$ cat src/rtl/time_pkg.sv
// Shared encodings for the time-set sequencer: mode codes and counter field selects.
package time_pkg;

   localparam logic [1:0] MODE_RUN      = 2'b00;
   localparam logic [1:0] MODE_SET_HOUR = 2'b01;
   localparam logic [1:0] MODE_SET_MIN  = 2'b10;
   localparam logic [1:0] MODE_SET_SEC  = 2'b11;

   // Bit positions of each field inside the packed en/inc/dec vectors
   localparam logic [1:0] FIELD_SEC  = 2'd0;
   localparam logic [1:0] FIELD_MIN  = 2'd1;
   localparam logic [1:0] FIELD_HOUR = 2'd2;

   // Set-mode cycle order: RUN -> HOUR -> MIN -> SEC -> RUN
   function automatic logic [1:0] next_mode(input logic [1:0] m);
      case (m)
         MODE_RUN:      return MODE_SET_HOUR;
         MODE_SET_HOUR: return MODE_SET_MIN;
         MODE_SET_MIN:  return MODE_SET_SEC;
         default:       return MODE_RUN;
      endcase
   endfunction

   // Field edited in a given SET mode (RUN maps to sec, never used there)
   function automatic logic [1:0] mode_field(input logic [1:0] m);
      case (m)
         MODE_SET_HOUR: return FIELD_HOUR;
         MODE_SET_MIN:  return FIELD_MIN;
         default:       return FIELD_SEC;
      endcase
   endfunction

endpackage

$ cat src/rtl/idle_timer.sv
// Tick-driven saturating idle counter. The timeout strobe fires combinationally
// in the cycle of the tick that completes TIMEOUT_TICKS, so the FSM can leave
// SET on the very next edge.
module idle_timer #(
   parameter int TIMEOUT_TICKS = 10,
   parameter int TO_BITS       = 4
) (
   input  logic clk,
   input  logic reset_n,
   input  logic tick,
   input  logic clr,
   output logic timeout
);

   localparam logic [TO_BITS-1:0] LAST = TO_BITS'(TIMEOUT_TICKS - 1);
   localparam logic [TO_BITS-1:0] SAT  = TO_BITS'(TIMEOUT_TICKS);

   logic [TO_BITS-1:0] cnt_q;

   // clear has priority: a press or mode change in the final tick cycle restarts the count
   assign timeout = tick & ~clr & (cnt_q == LAST);

   // count ticks, restart on clear or on timeout, never wrap
   always_ff @(posedge clk or negedge reset_n) begin
      if (!reset_n)                cnt_q <= '0;
      else if (clr || timeout)     cnt_q <= '0;
      else if (tick && cnt_q != SAT) cnt_q <= cnt_q + 1'b1;
   end

endmodule

$ cat src/rtl/time_set_ctrl.sv
// Time-field sequencer: RUN carry chain and hour->min->sec set mode with idle timeout.
// Strobes are a zero-latency decode of the registered mode and current inputs.
module time_set_ctrl
   import time_pkg::*;
#(
   parameter int TIMEOUT_TICKS = 10,
   parameter int TO_BITS       = 4
) (
   input  logic       clk,
   input  logic       reset_n,
   input  logic       tick_1hz,
   input  logic       btn_mode,
   input  logic       btn_up,
   input  logic       btn_down,
   input  logic       sec_done_inc,
   input  logic       min_done_inc,
   output logic       sec_en,
   output logic       sec_inc,
   output logic       sec_dec,
   output logic       min_en,
   output logic       min_inc,
   output logic       min_dec,
   output logic       hour_en,
   output logic       hour_inc,
   output logic       hour_dec,
   output logic [1:0] mode_o,
   output logic       blink_o
);

   logic [1:0] state_q, state_d;
   logic       blink_q, blink_d;
   logic       in_set, press_up, press_dn, press_vld;
   logic       idle_clr, idle_to;
   logic [2:0] en, inc, dec;

   assign in_set    = (state_q != MODE_RUN);
   // up and down together is treated as no press at all
   assign press_up  = in_set & btn_up & ~btn_down;
   assign press_dn  = in_set & btn_down & ~btn_up;
   assign press_vld = press_up | press_dn;

   // held at zero in RUN, restarted on any SET entry and every valid press
   assign idle_clr = ~in_set | btn_mode | press_vld;

   idle_timer #(
      .TIMEOUT_TICKS (TIMEOUT_TICKS),
      .TO_BITS       (TO_BITS)
   ) u_idle_timer (
      .clk     (clk),
      .reset_n (reset_n),
      .tick    (tick_1hz),
      .clr     (idle_clr),
      .timeout (idle_to)
   );

   // next mode: button advances, idle timeout drops back to RUN
   always_comb begin
      state_d = state_q;
      if (btn_mode)     state_d = next_mode(state_q);
      else if (idle_to) state_d = MODE_RUN;
   end

   // blink: off in RUN, solid on entry/press, toggles on ticks otherwise
   always_comb begin
      blink_d = blink_q;
      if (state_d == MODE_RUN)                      blink_d = 1'b0;
      else if (state_d != state_q || press_vld)     blink_d = 1'b1;
      else if (tick_1hz)                            blink_d = ~blink_q;
   end

   // registered mode and blink
   always_ff @(posedge clk or negedge reset_n) begin
      if (!reset_n) begin
         state_q <= MODE_RUN;
         blink_q <= 1'b0;
      end else begin
         state_q <= state_d;
         blink_q <= blink_d;
      end
   end

   // strobe decode: carry chain in RUN, single selected field in SET
   always_comb begin
      en  = '0;
      inc = '0;
      dec = '0;
      if (!in_set) begin
         inc            = '1;
         en[FIELD_SEC]  = tick_1hz;
         en[FIELD_MIN]  = tick_1hz & sec_done_inc;
         en[FIELD_HOUR] = tick_1hz & sec_done_inc & min_done_inc;
      end else begin
         en[mode_field(state_q)]  = press_vld;
         inc[mode_field(state_q)] = press_up;
         dec[mode_field(state_q)] = press_dn;
      end
   end

   assign sec_en   = en[FIELD_SEC];
   assign sec_inc  = inc[FIELD_SEC];
   assign sec_dec  = dec[FIELD_SEC];
   assign min_en   = en[FIELD_MIN];
   assign min_inc  = inc[FIELD_MIN];
   assign min_dec  = dec[FIELD_MIN];
   assign hour_en  = en[FIELD_HOUR];
   assign hour_inc = inc[FIELD_HOUR];
   assign hour_dec = dec[FIELD_HOUR];
   assign mode_o   = state_q;
   assign blink_o  = blink_q;

endmodule

$ cat config.mk
export PLATFORM = asap7
export DESIGN_NAME = time_set_ctrl
export DESIGN_NICKNAME = d
export VERILOG_FILES = /design/src/rtl/time_pkg.sv /design/src/rtl/idle_timer.sv /design/src/rtl/time_set_ctrl.sv
export SDC_FILE = /design/constraint.sdc
export NUM_CORES = 1
export LEC_CHECK = 0
export BUFFER_PORTS_ARGS = -buffer_cell BUFx2_ASAP7_75t_R
export CORE_UTILIZATION = 45
export CORNER = TC
export CTS_CLUSTER_SIZE = 25
export DETAILED_ROUTE_END_ITERATION = 10
export PLACE_DENSITY = 0.69
export SKIP_LAST_GASP = 1
export SLEW_MARGIN = 20
export SYNTH_ARGS = -nofsm -noshare
export SYNTH_HDL_FRONTEND = slang
export SYNTH_SLANG_ARGS = --single-unit
export TNS_END_PERCENT = 10
$ cat constraint.sdc
# times in ps, capacitances in fF
create_clock -name clk -period 470 [get_ports clk]
set_input_delay 23.5 -clock clk [delete_from_list [all_inputs] [get_ports clk]]
set_output_delay 23.5 -clock clk [all_outputs]
set_load 5 [all_outputs]
==> flow_summary_export.csv, run 1 <==
group,metric,value,unit
cells_and_area,nNetsFinal,99,
synth,synth_cell_type_count,23,
sta,skew,2.550,ps
setup_path,ff2ff_setup_slack,238,ps
global_route,grt_util_m4,0.01856,
setup_path,rr_endpoint,"u_idle_timer.cnt_q[1]",
sta,rsz0062_at_grt,"no",
cells_and_area,layout_common_cells,"BUFx2, DFFASRHQNx1, TIEHIx1",
floorplanning,die_height,6.270,um
sta,finalHoldViolations,0,
detailed_routing,routed_wirelength,165,um
run_status,status,"completed",
sta,fin_crit_sh,0.5951,
global_route,overflow,0,
floorplanning,initial_core_util,0.4812,
detailed_routing,num_vias,675,
flow_run,cap_violations,0,
clock_network,cts_tree,"done",
clock_network,clock_latency,38,ps
floorplanning,io_pins,20,
cells_and_area,final_common_cell,"BUFx2",
detailed_routing,wire_per_inst,1.375,um
clock_network,numCtsBuffers,3,
synth,netlist_area,8.209,um^2
clock_network,post_cts_resized,0,
setup_path,reg2reg_depth,4,
synth,synth_area_per_cell,0.1303,um^2
place,hpwl,126.7,um
global_route,grt.m3_usage,0.09535,
sta,hold_ws,10.76,ps
sta,slew_violations,0,
setup_path,critPathCaptureType,"primary output",
power,powerDensity,7039,nW/um^2
clock_network,h-tree-depth,1,
setup_path,path_class,"reg2out",
place,dpl-instance-area,10.35,um^2
global_route,grt_pass1_wl,263,um
power,leakage,0.007269,uW
sta,slew-limit-headroom,0.7158,
setup_path,crit_path_max_fanout,12,
sta,finalSetupTns,0,ps
sta,period_needed,279.7,ps
cells_and_area,register_area,2.654,um^2
cells_and_area,diodes,0,
sta,setup_viol,0,
floorplanning,core,17.06,um^2
detailed_routing,drt-pass1-iter-count,2,
global_route,grtUsagem2,0.1199,
global_route,grt_max_degree,13,
floorplanning,dieArea,39.31,um^2
global_route,track_usage,0.05345,
sta,fmax,3.575,GHz
setup_path,reg2reg_from,"mode_o[1]",
synth,ys_seq_area_frac,0.3233,
cells_and_area,drive_above_1_share,0.4556,
clock_network,cts.sink_count,7,
detailed_routing,post-route-drc-count,0,
setup_path,cp.arrival,256,ps
sta,worstMarginPinSlew,90.94,ps
clock_network,cts_root_buf,"BUFx2",
synth,netlist_instances,63,
setup_path,startpoint_type,"flop",
synth,synth_warnings,1,
cells_and_area,area_delta_synth_final,31.43,%
cells_and_area,fin_area,10.79,um^2
detailed_routing,via_per_inst,5.625,
power,ir_worst_vdd,1.934,mV
floorplanning,die_w,6.270,um
clock_network,clk_path_buf_depth,2,
cells_and_area,nFillCells,107,
place,place.gp.congestion,0.4970,
hold_path,worstHoldPathType,"in2async",
cells_and_area,multiInputGateArea,4.797,um^2
detailed_routing,ant_nets,0,
clock_network,clk_pin_slew,16,ps
synth,ys_ff_latch,7,
global_route,grt-busiest-layer,"M2",
detailed_routing,drt_iter0_markers,12,
floorplanning,placementRows,15,
global_route,grt_pass1_vias,614,
place,io_buffers,19,
setup_path,crit_required,447,ps
power breakdown:
| group | switching, uW | internal, uW | leakage, uW |
|---|---|---|---|
| sequential | 4.98 | 15.4 | 0.00110 |
| combinational | 22.9 | 17.4 | 0.00589 |
| clock | 6.70 | 8.56 | 0.000273 |
| total | 34.6 | 41.4 | 0.00727 |
metrics by stage:
| stage | setup WS, ps | cells | power, uW | util |
|---|---|---|---|---|
| after floorplan | 271.2 | 69 | 52.08 | - |
| after global placement | 236.1 | 114 | 60.72 | 0.6068 |
| after detailed placement | 236.6 | 114 | 60.85 | 0.6068 |
| final | 190.3 | 120 | 75.95 | 0.6325 |
| after CTS | 192.2 | 120 | 76.38 | 0.6325 |
| after global routing | 184.7 | 120 | 78.58 | 0.6325 |
timing repair:
| action | CTS | global route |
|---|---|---|
| hold buffers | 2 | 0 |
| setup endpoints to repair | 0 | 0 |
| endpoints found under the hold margin | 7 | 0 |
| setup buffers | 0 | 0 |
how the worst max path moves through the flow:
stage	endpoint	startpoint	cells past startpoint
after global routing	hour_en	mode_o[0]	4
final	hour_en	mode_o[0]	4
after detailed placement	hour_en	mode_o[0]	4
after CTS	hour_en	mode_o[0]	4
after global placement	hour_en	mode_o[0]	4
after floorplan	min_en	mode_o[1]	4
final cells by class:
cell class	count	share of cell area
multi-input combinational	44	0.4446
sequential	7	0.2459
timing repair buffer	21	0.1419
tap	30	0.08108
inverter	7	0.03108
tie	7	0.02838
clock buffer	4	0.02703
layer usage:
metal	vias up	routed length [um]
M6	0	0
M4	17	9
M3	39	76
M5	0	8
M1	263	-
M2	356	70
M7	-	0
cells in the mapped netlist, drive strengths merged:
cell,instances,area [um^2]
DFFASRHQN,7,2.654
INV,7,0.3353
AND3,6,0.5249
AO21,4,0.3499
BUF,4,0.3791
NOR2,4,0.3499
OA21,4,0.4082
OR3,4,0.3499
AND2,3,0.2624
AND4,3,0.3062
NAND2,3,0.2624
OA211,3,0.3499
AOI211,2,0.3499
OAI21,2,0.2333
XNOR2,2,0.3353
XOR2,2,0.3208
AND5,1,0.2916
OR4,1,0.1021
TIEHI,1,0.04374
cells by family (layout without fill, tap and decap cells):
group,count (synthesis),after routing,synth area share
xor+xnor,4,4,0.07993
simple gates,25,25,0.2984
buf+inv,11,32,0.08703
compound gates,15,15,0.2060
other cells,1,7,0.005329
flops,7,7,0.3233
worst max-delay path: stages (launching register included):
cell         delay (ps)
DFFASRHQNx1          95
INVx1                39
AND2x2               33
OA21x2               23
BUFx2                27
state kept, by name (all words and copies together) (netlist names):
signal,flops
u_idle_timer.cnt_q,4
mode_o,2
blink_o,1
Note: power is estimated with default switching activity, not from simulation.
==> run 2: changes to the inputs <==
==> constraint.sdc (replaced) <==
# times in ps, capacitances in fF
create_clock -name clk -period 270 [get_ports clk]
set_input_delay 13.5 -clock clk [delete_from_list [all_inputs] [get_ports clk]]
set_output_delay 13.5 -clock clk [all_outputs]
set_load 5 [all_outputs]
==> run 2 against run 1 <==
Register-to-register slack got worse by 170 ps. Via count rose by 0.30%. Clock-buffer cell count stayed put. Core utilization grew 1.0 points. Power increased by 77%. Clock power rose by 71%. Clock skew down 0.27 ps. Setup slack got worse by 150 ps. First-iteration DRC count decreased by 42%. Critical path type unchanged. Largest cell class unchanged.
==> flow_summary_export.csv, run 2 (same netlist as run 1, synthesis figures left out) <==
group,metric,value,unit
run_status,status,"completed",
floorplanning,core,17.06,um^2
setup_path,reg2reg_depth,4,
cells_and_area,register_area,2.654,um^2
detailed_routing,ant_nets,0,
cells_and_area,layout_common_cells,"BUFx2, DFFASRHQNx1, TIEHIx1",
setup_path,crit_required,257,ps
cells_and_area,final-instance-count-excl-fill,122,
floorplanning,placementRows,15,
sta,finalHoldViolations,0,
sta,rsz0062_at_grt,"no",
cells_and_area,multiInputGateArea,4.797,um^2
clock_network,post_cts_resized,0,
setup_path,crit_buf_inv,2,
cells_and_area,utilization,0.6427,
setup_path,startpoint_type,"flop",
sta,fin_crit_sh,0.8678,
cells_and_area,nFillCells,114,
sta,skew,2.277,ps
setup_path,slowest_stage,"DFFASRHQNx1",
setup_path,max_stage_delay,70,ps
clock_network,clk_pin_slew,16,ps
power,ir_worst_vdd,4.344,mV
cells_and_area,drive_above_1_share,0.4674,
detailed_routing,post-route-drc-count,0,
sta,setup_viol,0,
power,powerDensity,12290,nW/um^2
global_route,track_usage,0.05236,
flow_run,cap_violations,0,
setup_path,crit_family,"flip-flops",
cells_and_area,top_register,"u_idle_timer.cnt_q",
global_route,overflow,0,
cells_and_area,final_common_cell,"BUFx2",
setup_path,crit_path_max_fanout,9,
detailed_routing,routed_wirelength,155,um
clock_network,cts_root_buf,"BUFx2",
sta,slew_violations,0,
setup_path,critPathCaptureType,"primary output",
cells_and_area,area_delta_synth_final,33.56,%
floorplanning,dieArea,39.31,um^2
place,io_buffers,19,
setup_path,path_class,"reg2out",
global_route,grt_pass1_wl,267,um
clock_network,cts_tree,"done",
sta,slew-limit-headroom,0.8201,
setup_path,reg2reg_from,"mode_o[0]",
clock_network,numCtsBuffers,3,
floorplanning,die_height,6.270,um
global_route,grt_max_degree,10,
power,leakage,0.007484,uW
hold_path,worstHoldPathType,"in2async",
place,place_worst_setup_slack,72.60,ps
setup_path,ff2ff_setup_slack,70,ps
floorplanning,die_w,6.270,um
global_route,grt_pass1_vias,612,
setup_path,rr_endpoint,"u_idle_timer.cnt_q[1]",
cells_and_area,nNetsFinal,101,
setup_path,crit_path_cell_trace,"BUFx3, AND4x1, OA21x2, BUFx2",
clock_network,clk_path_buf_depth,2,
clock_network,clock_latency,37,ps
place,post-place-cells,116,
sta,fin_ws,35.70,ps
setup_path,cp.arrival,221,ps
detailed_routing,drt-pass1-iter-count,2,
sta,worstMarginPinSlew,57.58,ps
detailed_routing,num_vias,677,
detailed_routing,drt_iter0_markers,7,
cells_and_area,diodes,0,
sta,finalSetupTns,0,ps
sta,hold_ws,1.460,ps
clock_network,h-tree-depth,1,
detailed_routing,via_per_inst,5.549,
place,hpwl,124.8,um
sta,period_needed,234.3,ps
floorplanning,io_pins,20,
cells_and_area,largest_reg_flops,4,
sta,fmax,4.268,GHz
floorplanning,initial_core_util,0.4812,
detailed_routing,wire_per_inst,1.270,um
place,place.gp.congestion,0.4793,
clock_network,cts.sink_count,7,
## run 2: final cells by class
cell class	count	area share
multi-input cells	44	0.4375
tie cells	7	0.02793
inverters	7	0.03058
clock buffers	4	0.02660
repair buffers	23	0.1556
well taps	30	0.07979
flip-flops and latches	7	0.2420
## run 2: per-stage QoR
step,total power [uW],area [um^2]
global placement,108.8,10.53
detailed placement,109.1,10.53
CTS,135.5,10.96
finish,134.8,10.96
floorplan,90.66,8.471
global route,140.0,10.96
## run 2: report_power, final
part	internal [uW]	leakage, uW	switching (uW)
combinational	32.7	0.00611	45.0
clock	14.9	0.000273	11.3
sequential	26.9	0.00110	4.05
## run 2: timing repair
action	4_1_cts	5_1_grt
hold buffers	2	0
hold endpoints to repair	7	0
setup buffers	0	0
## run 2: how the worst max path moves through the flow
stage,startpoint,endpoint,slack [ps],depth (start not counted)
floorplan,mode_o[1],min_en,81,4
global placement,mode_o[0],u_idle_timer.cnt_q[1],70,4
detailed placement,mode_o[0],u_idle_timer.cnt_q[1],73,4
CTS,mode_o[0],hour_en,35,4
global route,mode_o[0],hour_en,29,4
finish,mode_o[0],hour_en,36,4
## run 2: routing by layer
| layer | routed length, um | global-route usage |
|---|---|---|
| M2 | 64 | 0.1292 |
| M3 | 70 | 0.08668 |
| M4 | 12 | 0.01753 |
| M5 | 7 | 0.02634 |
| M6 | 0 | 0 |
| M7 | 0 | 0 |
## run 2: tightest hold or removal path, stage by stage
cell and delay, ps:
BUFx2 13, BUFx2 15, BUFx2 27
==> run 3: changes to the inputs <==
--- a/config.mk
+++ b/config.mk
@@ -11,6 +11,7 @@
 export CTS_CLUSTER_SIZE = 25
 export DETAILED_ROUTE_END_ITERATION = 10
 export PLACE_DENSITY = 0.69
+export REMOVE_ABC_BUFFERS = 1
 export SKIP_LAST_GASP = 1
 export SLEW_MARGIN = 20
 export SYNTH_ARGS = -nofsm -noshare
==> run 3 against run 2 <==
Power fell by 0.79%. Highest routed layer unchanged. Sequential share of layout area unchanged. Global-route usage fell by 0.42 points. Core utilization stayed put. Via count fell by 3.8%. Critical path depth unchanged.
==> flow_summary_export.csv, run 3 (same netlist as run 1, synthesis figures left out) <==
group,metric,value,unit
run_status,status,"completed",
cells_and_area,final_common_cell,"BUFx2",
sta,slew_violations,0,
place,hpwl,123.7,um
place,post-place-cells,116,
cells_and_area,largest_reg_flops,4,
cells_and_area,layout_common_cells,"BUFx2, DFFASRHQNx1, TIEHIx1",
place,io_buffers,19,
cells_and_area,diodes,0,
detailed_routing,num_vias,651,
hold_path,worstHoldPathType,"in2async",
setup_path,max_stage_delay,81,ps
clock_network,cts_root_buf,"BUFx2",
cells_and_area,nNetsFinal,101,
power,seq_power_share,0.244,
flow_run,cap_violations,0,
clock_network,cts_tree,"done",
cells_and_area,multiInputGateArea,4.797,um^2
sta,rsz0062_at_grt,"no",
power,powerDensity,12190,nW/um^2
cells_and_area,nFillCells,110,
detailed_routing,drt_iter0_markers,12,
setup_path,startpoint_type,"flop",
sta,fin_ws,29.13,ps
floorplanning,die_height,6.270,um
sta,hold_ws,2.010,ps
cells_and_area,register_area,2.654,um^2
setup_path,crit_required,257,ps
floorplanning,io_pins,20,
setup_path,ff2ff_setup_slack,56,ps
power,combPwrFrac,0.565,
power,power_switching,59.24,uW
setup_path,rr_endpoint,"u_idle_timer.cnt_q[1]",
setup_path,reg2reg_depth,4,
floorplanning,core,17.06,um^2
detailed_routing,wire_per_inst,1.172,um
cells_and_area,area_delta_synth_final,33.56,%
detailed_routing,post-route-drc-count,0,
clock_network,cts.sink_count,7,
floorplanning,placementRows,15,
setup_path,crit_path_max_fanout,8,
power,leakage,0.007484,uW
clock_network,numCtsBuffers,3,
global_route,grt_pass1_vias,655,
clock_network,clk_path_buf_depth,2,
detailed_routing,via_per_inst,5.336,
detailed_routing,ant_nets,0,
sta,skew,1.936,ps
floorplanning,dieArea,39.31,um^2
sta,finalHoldViolations,0,
setup_path,slowest_stage,"DFFASRHQNx1",
global_route,grt_pass1_wl,251,um
sta,fin_crit_sh,0.8921,
setup_path,cp.arrival,227,ps
cells_and_area,top_register,"u_idle_timer.cnt_q",
power,ir_worst_vdd,3.138,mV
clock_network,clk_pin_slew,14,ps
setup_path,crit_path_cell_trace,"BUFx3, NOR2x1, AND3x1, BUFx2",
floorplanning,initial_core_util,0.4812,
place,place.gp.congestion,0.4785,
sta,finalSetupTns,0,ps
power,clock_power_share,0.191,
sta,period_needed,240.9,ps
cells_and_area,drive_above_1_share,0.4674,
setup_path,reg2reg_from,"mode_o[0]",
global_route,track_usage,0.04819,
sta,worstMarginPinSlew,61.74,ps
sta,slew-limit-headroom,0.8071,
global_route,overflow,0,
detailed_routing,routed_wirelength,143,um
power,p_sw_frac,0.4431,
clock_network,clock_latency,37,ps
setup_path,crit_path_start,"mode_o[0]",
setup_path,path_class,"reg2out",
sta,fmax,4.152,GHz
setup_path,critPathCaptureType,"primary output",
cells_and_area,utilization,0.6427,
global_route,grt_max_degree,10,
place,place_worst_setup_slack,60.05,ps
power,internal-power,74.44,uW
detailed_routing,drt-pass1-iter-count,2,
sta,setup_viol,0,
floorplanning,die_w,6.270,um
clock_network,h-tree-depth,1,
clock_network,postCtsSetupRepairBufs,0,
setup_path,critical_path.endpoint,"sec_dec",
cells_and_area,final-instance-count-excl-fill,122,
-- run 3: cell counts in the layout (fill, tap and decap cells not counted) --
No cell type changed its count.
-- run 3: worst min-delay path by stage --
stage	startpoint	endpoint
after floorplan	reset_n	blink_o
after CTS	reset_n	u_idle_timer.cnt_q[2]
after detailed placement	reset_n	u_idle_timer.cnt_q[2]
after global placement	reset_n	u_idle_timer.cnt_q[2]
after global routing	reset_n	u_idle_timer.cnt_q[3]
final	reset_n	u_idle_timer.cnt_q[3]
-- run 3: critical path, delay by kind of cell (launching register included) --
kind,cells,cell delay [ps]
AND/OR/NAND/NOR,2,45
buffers and inverters,2,63
flip-flops,1,81
-- run 3: per-layer routing --
layer	global-route usage	up-vias	wire length, um
M1	-	266	-
M2	0.09434	335	53
M3	0.1017	31	72
M4	0.02165	19	8
M5	0.01686	0	8
M6	0	0	0
M7	0	-	0
-- run 3: stage by stage --
| step | power [uW] | cell area, um^2 |
|---|---|---|
| 3_3_place_gp | 108.7 | 10.53 |
| 4_1_cts | 134.7 | 10.96 |
| 6_report | 133.7 | 10.96 |
| 5_1_grt | 138.3 | 10.96 |
| 2_1_floorplan | 86.11 | 8.092 |
| 3_5_place_dp | 108.8 | 10.53 |
-- run 3: area by class of cell --
cell class	count	area share
well taps	30	0.07979
flip-flops and latches	7	0.2420
repair buffers	23	0.1556
inverters	7	0.03058
multi-input cells	44	0.4375
tie cells	7	0.02793
clock buffers	4	0.02660
-- run 3: power groups by stage --
stage	clock [uW]	combinational, uW	sequential (uW)
after floorplan	0	51.0	35.1
after global placement	0	75.9	32.8
after detailed placement	0	75.7	33.1
after CTS	25.8	76.3	32.6
after global routing	26.7	78.7	32.9
final	25.5	75.6	32.6
-- run 3: what timing repair did --
action	in CTS	in global routing
endpoints found under the hold margin	7	0
hold buffers	2	0
resized for setup	0	0
